[src/rtl/rf_wb_queue.sv]
// Write-back queue between the ALU / load paths and the register-file write port.
// Buffers writes in acceptance order, drains one per cycle, and forwards pending data to operand reads.
module rf_wb_queue #(
   parameter int DEPTH = 4,
   parameter int AW    = 5,
   parameter int DW    = 32
) (
   input  logic          clk,
   input  logic          rst,
   input  logic          alu_valid,
   input  logic [AW-1:0] alu_rd,
   input  logic [DW-1:0] alu_data,
   output logic          alu_ready,
   input  logic          mem_valid,
   input  logic [AW-1:0] mem_rd,
   input  logic [DW-1:0] mem_data,
   output logic          mem_ready,
   output logic          rf_wr,
   output logic [AW-1:0] rf_rd,
   output logic [DW-1:0] rf_wd,
   input  logic [AW-1:0] q_rs,
   input  logic [AW-1:0] q_rt,
   output logic          fwd1_hit,
   output logic [DW-1:0] fwd1_data,
   output logic          fwd2_hit,
   output logic [DW-1:0] fwd2_data
);

   localparam int PW = (DEPTH > 1) ? $clog2(DEPTH) : 1;
   localparam int CW = $clog2(DEPTH + 1);
   localparam logic [CW-1:0] DEPTH_C = CW'(DEPTH);

   logic [AW-1:0] ent_rd_q   [DEPTH];
   logic [AW-1:0] ent_rd_d   [DEPTH];
   logic [DW-1:0] ent_data_q [DEPTH];
   logic [DW-1:0] ent_data_d [DEPTH];
   logic [PW-1:0] wr_ptr_q, wr_ptr_d;
   logic [PW-1:0] rd_ptr_q, rd_ptr_d;
   logic [CW-1:0] count_q, count_d;

   logic [CW-1:0] free;
   logic          mem_acc, alu_acc;
   logic          mem_push, alu_push;
   logic          pop;
   logic [PW-1:0] alu_slot;

   // Readiness looks only at the registered occupancy, so a pop in this
   // cycle never frees a slot for a push in the same cycle.
   always_comb begin
      free      = DEPTH_C - count_q;
      mem_ready = (free >= CW'(1));
      alu_ready = (free >= (mem_valid ? CW'(2) : CW'(1)));
   end

   always_comb begin
      mem_acc  = mem_valid & mem_ready;
      alu_acc  = alu_valid & alu_ready;
      mem_push = mem_acc & (mem_rd != '0);
      alu_push = alu_acc & (alu_rd != '0);
      pop      = (count_q != '0);
      alu_slot = wr_ptr_q + PW'(mem_push);
   end

   always_comb begin
      for (int i = 0; i < DEPTH; i++) begin
         ent_rd_d[i]   = ent_rd_q[i];
         ent_data_d[i] = ent_data_q[i];
      end
      // The load entry is older than an ALU entry accepted in the same cycle.
      if (mem_push) begin
         ent_rd_d[wr_ptr_q]   = mem_rd;
         ent_data_d[wr_ptr_q] = mem_data;
      end
      if (alu_push) begin
         ent_rd_d[alu_slot]   = alu_rd;
         ent_data_d[alu_slot] = alu_data;
      end
   end

   always_comb begin
      wr_ptr_d = wr_ptr_q + PW'(mem_push) + PW'(alu_push);
      rd_ptr_d = rd_ptr_q + PW'(pop);
      count_d  = count_q + CW'(mem_push) + CW'(alu_push) - CW'(pop);
   end

   always_ff @(posedge clk or posedge rst) begin
      if (rst) begin
         wr_ptr_q <= '0;
         rd_ptr_q <= '0;
         count_q  <= '0;
      end else begin
         wr_ptr_q <= wr_ptr_d;
         rd_ptr_q <= rd_ptr_d;
         count_q  <= count_d;
      end
   end

   // Entry payload needs no reset: occupancy alone decides what is valid.
   always_ff @(posedge clk) begin
      for (int i = 0; i < DEPTH; i++) begin
         ent_rd_q[i]   <= ent_rd_d[i];
         ent_data_q[i] <= ent_data_d[i];
      end
   end

   always_comb begin
      rf_wr = (count_q != '0);
      rf_rd = ent_rd_q[rd_ptr_q];
      rf_wd = ent_data_q[rd_ptr_q];
   end

   // Walk oldest to youngest so a later match overrides an earlier one.
   logic [PW-1:0] scan_idx;
   always_comb begin
      fwd1_hit  = 1'b0;
      fwd1_data = '0;
      fwd2_hit  = 1'b0;
      fwd2_data = '0;
      scan_idx  = '0;
      for (int i = 0; i < DEPTH; i++) begin
         scan_idx = rd_ptr_q + PW'(i);
         if (CW'(i) < count_q) begin
            if ((q_rs != '0) && (ent_rd_q[scan_idx] == q_rs)) begin
               fwd1_hit  = 1'b1;
               fwd1_data = ent_data_q[scan_idx];
            end
            if ((q_rt != '0) && (ent_rd_q[scan_idx] == q_rt)) begin
               fwd2_hit  = 1'b1;
               fwd2_data = ent_data_q[scan_idx];
            end
         end
      end
   end

endmodule

[config.mk]
export PLATFORM = ihp-sg13g2
export DESIGN_NAME = rf_wb_queue
export DESIGN_NICKNAME = d
export VERILOG_FILES = /design/src/rtl/rf_wb_queue.sv
export SDC_FILE = /design/constraint.sdc
export NUM_CORES = 1
export LEC_CHECK = 0
export BUFFER_PORTS_ARGS = -buffer_cell sg13g2_buf_2
export CORE_ASPECT_RATIO = 1.75
export CORE_MARGIN = 18
export CORE_UTILIZATION = 34
export DETAILED_ROUTE_END_ITERATION = 16
export GPL_TIMING_DRIVEN = 1
export PLACE_DENSITY = 0.53
export SLEW_MARGIN = 30
export SYNTH_ARGS = -nofsm -noshare
export SYNTH_HDL_FRONTEND = slang
export SYNTH_SLANG_ARGS = --single-unit
[constraint.sdc]
create_clock -name clk -period 2 [get_ports clk]
set_input_delay 0.1 -clock clk [delete_from_list [all_inputs] [get_ports clk]]
set_output_delay 0.1 -clock clk [all_outputs]
set_load 0.02 [all_outputs]
==> results of run 1 <==
sequential cells by signal, summed over array words and instances, names as in the netlist:
name	cells
rd_ptr_q	2
ent_rd_q	20
count_q	3
wr_ptr_q	2
ent_data_q	128
cell usage after synthesis (all sizes together):
master  instances
a21o           70
a21oi          66
a221oi        100
a22oi         113
and2            7
and3            5
and4            3
buf           222
dfrbpq        155
inv           280
mux2          105
mux4           50
nand2         148
nand2b          7
nand3          14
nand3b          1
nand4          34
nor2          124
nor2b          11
nor3           35
nor4            7
o21ai         253
or2             5
or3            37
tiehi           1
xnor2          31
xor2           16
worst register-to-register path, stage by stage, from the launching register on:
cell and delay, ns:
sg13g2_dfrbpq_1 0.24, sg13g2_inv_1 0.07, sg13g2_a221oi_1 0.24, sg13g2_buf_2 0.17, sg13g2_nand3_1 0.10, sg13g2_a21oi_1 0.13, sg13g2_buf_4 0.18, sg13g2_buf_2 0.16
sg13g2_a22oi_1 0.08, sg13g2_dlygate4sd3_1 0.39, sg13g2_o21ai_1 0.04
per-stage QoR:
step	cells	hold WS [ns]	TNS, ns
5_1_grt	2496	0.00165	-18.56
3_5_place_dp	2349	0.316	-2.33
4_1_cts	2480	0.000349	-11.26
2_1_floorplan	2047	0.227	0
3_3_place_gp	2349	0.310	-1.35
6_report	2496	0.0350	-9.54
final timing paths:
path,end,cells past startpoint
min in group asynchronous,rd_ptr_q[0]$_DFF_PP0_,2
hold reg to reg,ent_data_q[3][31]$_DFF_P_,1
setup reg to reg,ent_data_q[2][28]$_DFF_P_,10
hold / removal,ent_data_q[1][21]$_DFF_P_,3
max in group asynchronous,rd_ptr_q[1]$_DFF_PP0_,2
setup / recovery,fwd2_data[10],13
placed cells by master, fill, tap and decap left out, drive strengths merged, types with 35 or more instances in the layout:
cell / netlist / layout
dfrbpq: 155 / 155
a22oi: 113 / 113
nor2: 124 / 124
a21o: 70 / 70
nand2: 148 / 148
a221oi: 100 / 100
a21oi: 66 / 66
buf: 222 / 623
mux2: 105 / 105
or3: 37 / 37
tiehi: 1 / 148
nor3: 35 / 35
inv: 280 / 285
o21ai: 253 / 253
mux4: 50 / 50
dlygate4sd3: 0 / 43
area by class of cell:
class                           count  share of cell area, %
Clock buffer                       49                   6.44
Sequential cell                   155                   22.0
Inverter                          280                   4.42
Clock inverter                      5                 0.0788
Tie cell                          148                   3.11
Timing Repair Buffer              617                   21.2
Multi-Input combinational cell   1242                   42.8
power by group through the flow:
stage	clock [mW]	sequential [mW]	combinational, mW
after CTS	4.91	6.96	14.4
final	4.86	6.97	14.5
after floorplan	0	6.63	10.2
after global routing	5.05	7.08	15.9
after detailed placement	0	6.98	13.5
after global placement	0	6.94	13.3
kinds of logic after synthesis:
group / Yosys count
compound gates: 602
buf+inv: 502
simple gates: 438
mux: 155
flops: 155
xor+xnor: 47
other cells: 1
layer usage:
layer | track usage [%] | wire, um | up-vias
Metal1 | - | - | 7882
Metal2 | 25.5 | 40500 | 7147
Metal3 | 14.9 | 32400 | 580
Metal4 | 0.474 | 4260 | 2
Metal5 | 0 | 0 | -
timing repair:
action	in CTS	in global routing
gates resized for setup	161	32
hold buffers	40	3
setup buffers	38	17
setup endpoints to repair	67	78
pin swaps	69	34
hold endpoints to repair	54	6
==> flow_results.org, run 1 <==
** Critical path
- Worst flop-to-flop path startpoint :: count_q[1]$_DFF_PP0_
- Cell Chain, Critical Path :: buf_8 -> mux4_1 -> buf_1 -> buf_1 -> xor2_1 -> nor2_1 -> and3_2 -> buf_8 -> buf_8 -> a221oi_1 -> a221oi_1 -> buf_2 -> buf_8
- Startpoint types :: flip-flop
- The cell family contributing the most delay on the critical path is buffers and inverters.
- Worst EP arrival :: 2.11 ns
- Top cell by count, worst path :: sg13g2_buf_8
- The largest individual stage delay along the critical path comes from the cell sg13g2_mux4_1.
- For flop-to-flop paths, the worst setup slack is 0.08 ns.
- Together, buffers and inverters on the worst path number 7.
- Data on the critical path is required at its endpoint by 1.90 ns.
- Peak per-stage delay on the critical path :: 0.30 ns
- Worst setup path startpoint :: rd_ptr_q[1]$_DFF_PP0_
- Crit Path Category :: reg -> out
- Maximum fanout encountered on the critical timing path :: 8
- The worst setup path is captured at a primary output.

** GRT
- The total overflow left after global routing is 0.
- The number of global-route vias before repair is 15.5k.
- Global-route wire length before repair :: 115000 um
- Number of antenna violations at the first check in global routing :: 0
- For this run, the total global-route usage over all layers was measured as 9.94%.
- Entering global routing, the biggest net connects 17 pins.

** Layout
- FILL cells :: 4927
- After routing the design area is 34500 sq um.
- Share of final-layout standard cells stronger than drive strength 1 :: 18.4%
- In the final layout, the multi-input gates occupy 14800 sq um.
- Post-Route Utilization :: 44.0%
- The area growth from synthesis to layout is 28.7%.
- The net count of the finished layout is 2581.
- ANT cells :: 0
- Area of all sequential standard cells :: 7600 sq um

** Die
- The initial utilization of the core area, before any placement, comes to 34.2%.
- The floorplan has 98 rows.
- Total Die Area :: 101000 sq um
- The die is 407 um tall.
- Number of placed I/O pins :: 194
- From left edge to right edge, the die measures 248 um.
- Placeable core region :: 78400 sq um
- Across the placement rows, the number of tap cells is 0.

** Timing
- After layout, the minimum clock period comes to 2.21 ns.
- Measured against its own limit, the worst slew margin works out to 83.8%.
- Number of max-slew violations in the final report :: 0
- Setup violations remaining at the end of the flow were counted as 65.
- Transition time at the pin with the least slew margin :: 0.406 ns
- Final critical-path share of the clock period :: 110%
- Final Worst Setup Slack :: -0.205 ns
- Clock skew after layout :: 0.0105 ns
- F_max :: 453 MHz
- The number of hold-slack violations in the final timing report was 0.
- Setup repair after global routing could not meet its margin everywhere.
- Pins over their fanout limit :: 1

** Synthesis
- Mux cell area share after synthesis :: 14.2%
- The share of synthesized area in the top cell type comes to 28.3%.
- Mapped Area :: 26800 sq um
- Simple-gate portion of the synthesized area :: 14.0%
- The netlist uses 33 different library cells.
- For this run, the number of Yosys warnings is 1.
- The largest total area in the synthesized netlist belongs to sg13g2_dfrbpq_1.
- Synthesis inferred 155 register bits.
- Biggest area contributors in the synthesized netlist :: sg13g2_dfrbpq_1 (28%), sg13g2_o21ai_1 (8.6%), sg13g2_mux4_1 (7.1%)
- Sequential cells were found to cover 28.3% of the synthesized design area.
- Main combinational cell family by area after synthesis :: compound AO/OA/AOI/OAI gates
- Summing the areas of all xor and xnor instances in the mapped netlist gives 2.54% of the synthesized area.
- Area fraction in compound gates after synthesis :: 24.1%
- After synthesis, the mean cell area works out to 14.1 sq um.
- The cell count after synthesis came out at 1900.

** CTS
- Clock tree synthesis selected as its root buffer the cell sg13g2_buf_16.
- For the worst-skew pair, the clock arrives at the later sink with an insertion delay of 0.30 ns.
- Number of sinks on the clock net :: 155
- Clock tree from TritonCTS :: done
- Clock-pin slew was measured on the worst setup and hold paths at 0.02 ns.
- The number of clock buffers added by TritonCTS is 49.
- The longest clock path from root to sink contains 3 buffers.
- Total number of H-tree levels :: 5

** Place
- Area after detailed placement :: 29800 sq um
- Port buffering added 193 buffers.
- The wire-length estimate of the detail-placed layout is 63400 um.
- At the placement stage, the worst setup path has a slack of -0.138 ns.
- RD Place Congestion :: 0.542

** Pwr
- Internal portion of total power :: 16.4 mW
- The design draws 26.4 mW.
- Register share of total power :: 26.4%
- Across the VDD grid, the largest voltage drop is 18000 uV.
- Switching part of the total :: 37.6%
- Of the total power, the clock network draws 18.4%.
- Switching power of the nets :: 9.92 mW
- Power spread over the standard cell area amounts to 764 nW/um^2.
- Pleak :: 2960 nW
- Of the total power, combinational logic draws 55.2%.

** Run
- Max capacitance violation total :: 0

** Drt
- Detailed-route vias per instance :: 6.25
- The detailed router finished its first iteration with 945 violations.
- The detail route stage leaves a number of antenna-violating nets equal to 0.
- Count of vias placed by the detailed router :: 15.6k
- For this run, design rule violations remaining after detail routing come to 0.
- Drt wl/cell :: 30.9 um
- The first TritonRoute pass finished after 7 iterations.
- Detailed Route WL :: 77100 um

** Outcome
- Run status :: finished, violations left
- Violated checks :: fanout limit, setup timing

** Hold path
- Worst hold path startpoint :: alu_data[21]
- The worst hold path belongs to the class in -> reg.
Power figures use the tool's default switching activity.
==> inputs of run 2 (changes only) <==
--- a/config.mk
+++ b/config.mk
@@ -6,7 +6,7 @@
 export NUM_CORES = 1
 export LEC_CHECK = 0
 export BUFFER_PORTS_ARGS = -buffer_cell sg13g2_buf_2
-export CORE_ASPECT_RATIO = 1.75
+export CORE_ASPECT_RATIO = 2
 export CORE_MARGIN = 18
 export CORE_UTILIZATION = 34
 export DETAILED_ROUTE_END_ITERATION = 16
==> flow_results.org, run 2 (synthesis gave the netlist of run 1 again) <==
** Critical path
- The arrival time of data at the critical path endpoint is 2.13 ns (was 2.11 ns).
- Kind of cell adding the most delay to the critical path :: buffers and inverters (unchanged)
- The type of destination of the critical path is a primary output (unchanged).
- Worst flop-to-flop path startpoint :: count_q[0]$_DFF_PP0_ (was count_q[1]$_DFF_PP0_)
- Top cell by count, worst path :: sg13g2_buf_8 (unchanged)
- The critical path startpoint category is a flip-flop (unchanged).
- Cell Chain, Critical Path :: buf_2 -> buf_8 -> buf_1 -> mux4_1 -> xor2_1 -> nor4_2 -> nand3_1 -> buf_4 -> buf_4 -> buf_8 -> buf_8 -> buf_8 -> buf_1 -> nor2_1 -> a221oi_1 -> buf_2 (was buf_8 -> mux4_1 -> buf_1 -> buf_1 -> xor2_1 -> nor2_1 -> and3_2 -> buf_8 -> buf_8 -> a221oi_1 -> a221oi_1 -> buf_2 -> buf_8)
- The worst reg-to-reg setup slack came to 0.10 ns (was 0.08 ns).
- The cell with the largest stage delay on the worst path is sg13g2_dfrbpq_2 (was sg13g2_mux4_1).
- The data required time of the critical path was 1.90 ns (about the same).
- Peak per-stage delay on the critical path :: 0.19 ns (was 0.30 ns)
- The total buffers and inverters traversed by the critical path was 10 (was 7).
- Maximum fanout encountered on the critical timing path :: 8 (unchanged)
- The critical path class is reg -> out (unchanged).
- Worst setup path startpoint :: rd_ptr_q[1]$_DFF_PP0_ (unchanged)

** Layout
- Finished Cell Area :: 34900 sq um (was 34500 sq um)
- The number of antenna repair diodes is 0 (unchanged).
- The net total in the final layout came to 2599 (was 2581).
- The number of flip-flops in the largest register came to 128 (unchanged).
- Largest registers: ent_data_q x128, ent_rd_q x20, count_q x3 (unchanged).
- The fill cell instance count of the final layout came to 4869 (was 4927).
- Top register by number of flip-flops :: ent_data_q (unchanged)
- Leading cell type in the layout, fill and taps excluded :: sg13g2_inv_1 (unchanged)
- Leading cell types in the layout, fill and taps excluded :: sg13g2_inv_1 (284), sg13g2_buf_2 (277), sg13g2_o21ai_1 (253) (was sg13g2_inv_1 (284), sg13g2_buf_2 (280), sg13g2_o21ai_1 (253))
- Share of final-layout standard cells stronger than drive strength 1 :: 19.2% (was 18.4%)
- The relative area change from synthesis to final layout is 30.0% (was 28.7%).

** Drt
- The routed wire length was 79400 um (was 77100 um).
- The number of antenna-violating nets in the routed design came to 0 (unchanged).
- Detailed-route vias per instance :: 6.23 (was 6.25)
- The violation count after the first detailed-route iteration was 1077 (was 945).
- Count of vias placed by the detailed router :: 15.7k (was 15.6k)
- DRC violation count after routing :: 0 (unchanged)
- Wire length on Metal3 :: 32900 um (was 32400 um)
- The count of TritonRoute iterations in the first routing pass was 5 (was 7).
- Drt wl/cell :: 31.6 um (was 30.9 um)
- The sum of routed wire segments on Metal2 was 41800 um (was 40500 um).
- The routed length on Metal4 came to 4640 um (was 4260 um).

** Die
- Number of standard-cell rows in the floorplan :: 104 (was 98)
- The starting density of the core came to 34.4% (was 34.2%).
- The horizontal extent of the die came to 235 um (was 248 um).
- Number of placed I/O pins :: 194 (unchanged)
- The overall die height came to 433 um (was 407 um).
- Number of tap cells inserted :: 0 (unchanged)
- The core area was 77900 sq um (was 78400 sq um).
- The area of the die was 102000 sq um (was 101000 sq um).

** CTS
- CTS Buf Count :: 49 (unchanged)
- The clock tree buffer depth was 3 (unchanged).
- Number of sinks on the clock net :: 155 (unchanged)
- The clock-pin transition on the worst setup and hold timing paths came to 0.02 ns (about the same).
- The clock latency on the worst-skew pair was 0.30 ns (about the same).
- Root buffer cell :: sg13g2_buf_16 (unchanged)
- Total number of H-tree levels :: 5 (unchanged)
- Clock tree from TritonCTS :: done (unchanged)

** Place
- The detailed placement HPWL is 64700 um (was 63400 um).
- Area after detailed placement :: 30500 sq um (was 29800 sq um)
- RD Place Congestion :: 0.523 (was 0.542)
- Count of port buffers added during placement :: 193 (unchanged)

** Timing
- Number of max-slew violations in the final report :: 0 (unchanged)
- Transition time at the pin with the least slew margin :: 0.372 ns (was 0.406 ns)
- The number of hold-slack violations in the final timing report came to 0 (unchanged).
- Max-slew headroom :: 85.2% (was 83.8%)
- The number of max-fanout violations in the final report is 1 (unchanged).
- RSZ-0062 raised after global routing :: yes (unchanged)
- Period minus WS final :: 2.23 ns (was 2.21 ns)
- Final Worst Setup Slack :: -0.232 ns (was -0.205 ns)
- The final period utilization is 112% (was 110%).
- Setup violation total in the final timing report :: 65 (unchanged)
- The final hold slack came to 0.0415 ns (was 0.0350 ns).
- The clock skew came to 0.0144 ns (was 0.0105 ns).
- Fin Setup TNS :: -11.03 ns (was -9.54 ns)
- F_max :: 448 MHz (was 453 MHz)

** GRT
- Metal4 layer usage reported by global route :: 0.485% (was 0.474%)
- Vias in the first global route :: 15.3k (was 15.5k)
- Metal3 GRT Util :: 15.0% (was 14.9%)
- Global-route wire length before repair :: 115000 um (about the same)
- Global-route usage over all layers :: 10.1% (was 9.94%)
- Number of antenna violations at the first check in global routing :: 0 (unchanged)
- Global routing Metal2 resource utilization :: 25.9% (was 25.5%)
- The maximum number of pins on one net before global-route repair is 17 (unchanged).
- The sum of overflow across all layers after global routing was 0 (unchanged).
- Layer with the highest usage after global routing :: Metal2 (unchanged)

** Pwr
- Power density relative to cell area :: 766 nW/um^2 (was 764 nW/um^2)
- The total leakage power is 2920 nW (was 2960 nW).
- Switching power of the nets :: 10.1 mW (was 9.92 mW)
- Total Power Consumption :: 26.7 mW (was 26.4 mW)
- The part of the total power dissipated in the clock network is 18.3% (was 18.4%).
- The cell-internal power is 16.6 mW (was 16.4 mW).
- Logic gate share of total power :: 55.6% (was 55.2%)
- Maximum vdd ir drop :: 20000 uV (was 18000 uV)
- The switching power share of the total is 37.8% (was 37.6%).
- Register share of total power :: 26.0% (was 26.4%)

** Hold path
- Worst hold-check path type :: in -> reg (unchanged)
- The startpoint of the lowest-slack hold path is alu_data[21] (unchanged).

** Run
- The count of maximum capacitance violations is 0 (unchanged).

** Outcome
- Run status :: finished, violations left (unchanged)
- Violated checks: fanout limit, setup timing (unchanged).
## run 2: changes by cell type in the layout (fill, tap and decap cells not counted), sizes merged
cell	change
buf	+11
dlygate4sd3	+7
## run 2: final timing paths
| kind | end | cells after the start |
|---|---|---|
| max in group asynchronous | wr_ptr_q[1]$_DFF_PP0_ | 2 |
| hold / removal | ent_data_q[0][21]$_DFF_P_ | 3 |
| hold reg to reg | ent_data_q[1][31]$_DFF_P_ | 2 |
| setup reg to reg | ent_data_q[1][27]$_DFF_P_ | 10 |
| min in group asynchronous | rd_ptr_q[0]$_DFF_PP0_ | 2 |
| setup / recovery | fwd1_data[17] | 16 |
## run 2: per-stage QoR
step,std cells,worst slack (ns),util [%]
floorplan,2047,0.201,-
global placement,2367,-0.0984,39.1
detailed placement,2368,-0.318,39.1
CTS,2503,-0.323,44.2
global route,2514,-0.433,44.7
finish,2514,-0.232,44.7
## run 2: worst reg2reg max path, delay by kind of cell (launching register included)
kind,cells,stage delay (ns)
AO/OA/AOI/OAI,3,0.34
buffers and inverters,4,0.82
flip-flops,1,0.22
AND/OR/NAND/NOR,3,0.39
## run 2: what timing repair did
action	4_1_cts	5_1_grt
cloned	0	0
endpoints found under the hold margin	65	3
setup buffers	33	10
pin swaps	64	34
resized for setup	79	37
endpoints found under the setup margin	66	76
hold buffers	48	2
## run 2: routing by layer
layer / share of wire (%) / up-vias
Metal1: - / 7915
Metal2: 53 / 7170
Metal3: 41 / 574
Metal4: 5.9 / 4
Metal5: 0.019 / -
## run 2: area by class of cell
| cell class | count | area [sq um] | share of cell area [%] |
|---|---|---|---|
| Timing Repair Buffer | 635 | 7550 | 21.7 |
| Inverter | 280 | 1530 | 4.38 |
| Multi-Input combinational cell | 1242 | 14900 | 42.6 |
| Tie cell | 148 | 1070 | 3.08 |
| Clock inverter | 5 | 27.2 | 0.0781 |
| Clock buffer | 49 | 2220 | 6.37 |
| Sequential cell | 155 | 7600 | 21.8 |
## run 2: power groups by stage
stage | Clock, mW | Sequential, mW | Combinational (mW)
2_1_floorplan | 0 | 6.63 | 10.2
3_3_place_gp | 0 | 6.93 | 13.8
3_5_place_dp | 0 | 6.97 | 14.0
4_1_cts | 4.93 | 6.95 | 14.7
5_1_grt | 5.07 | 7.07 | 16.2
6_report | 4.89 | 6.95 | 14.9
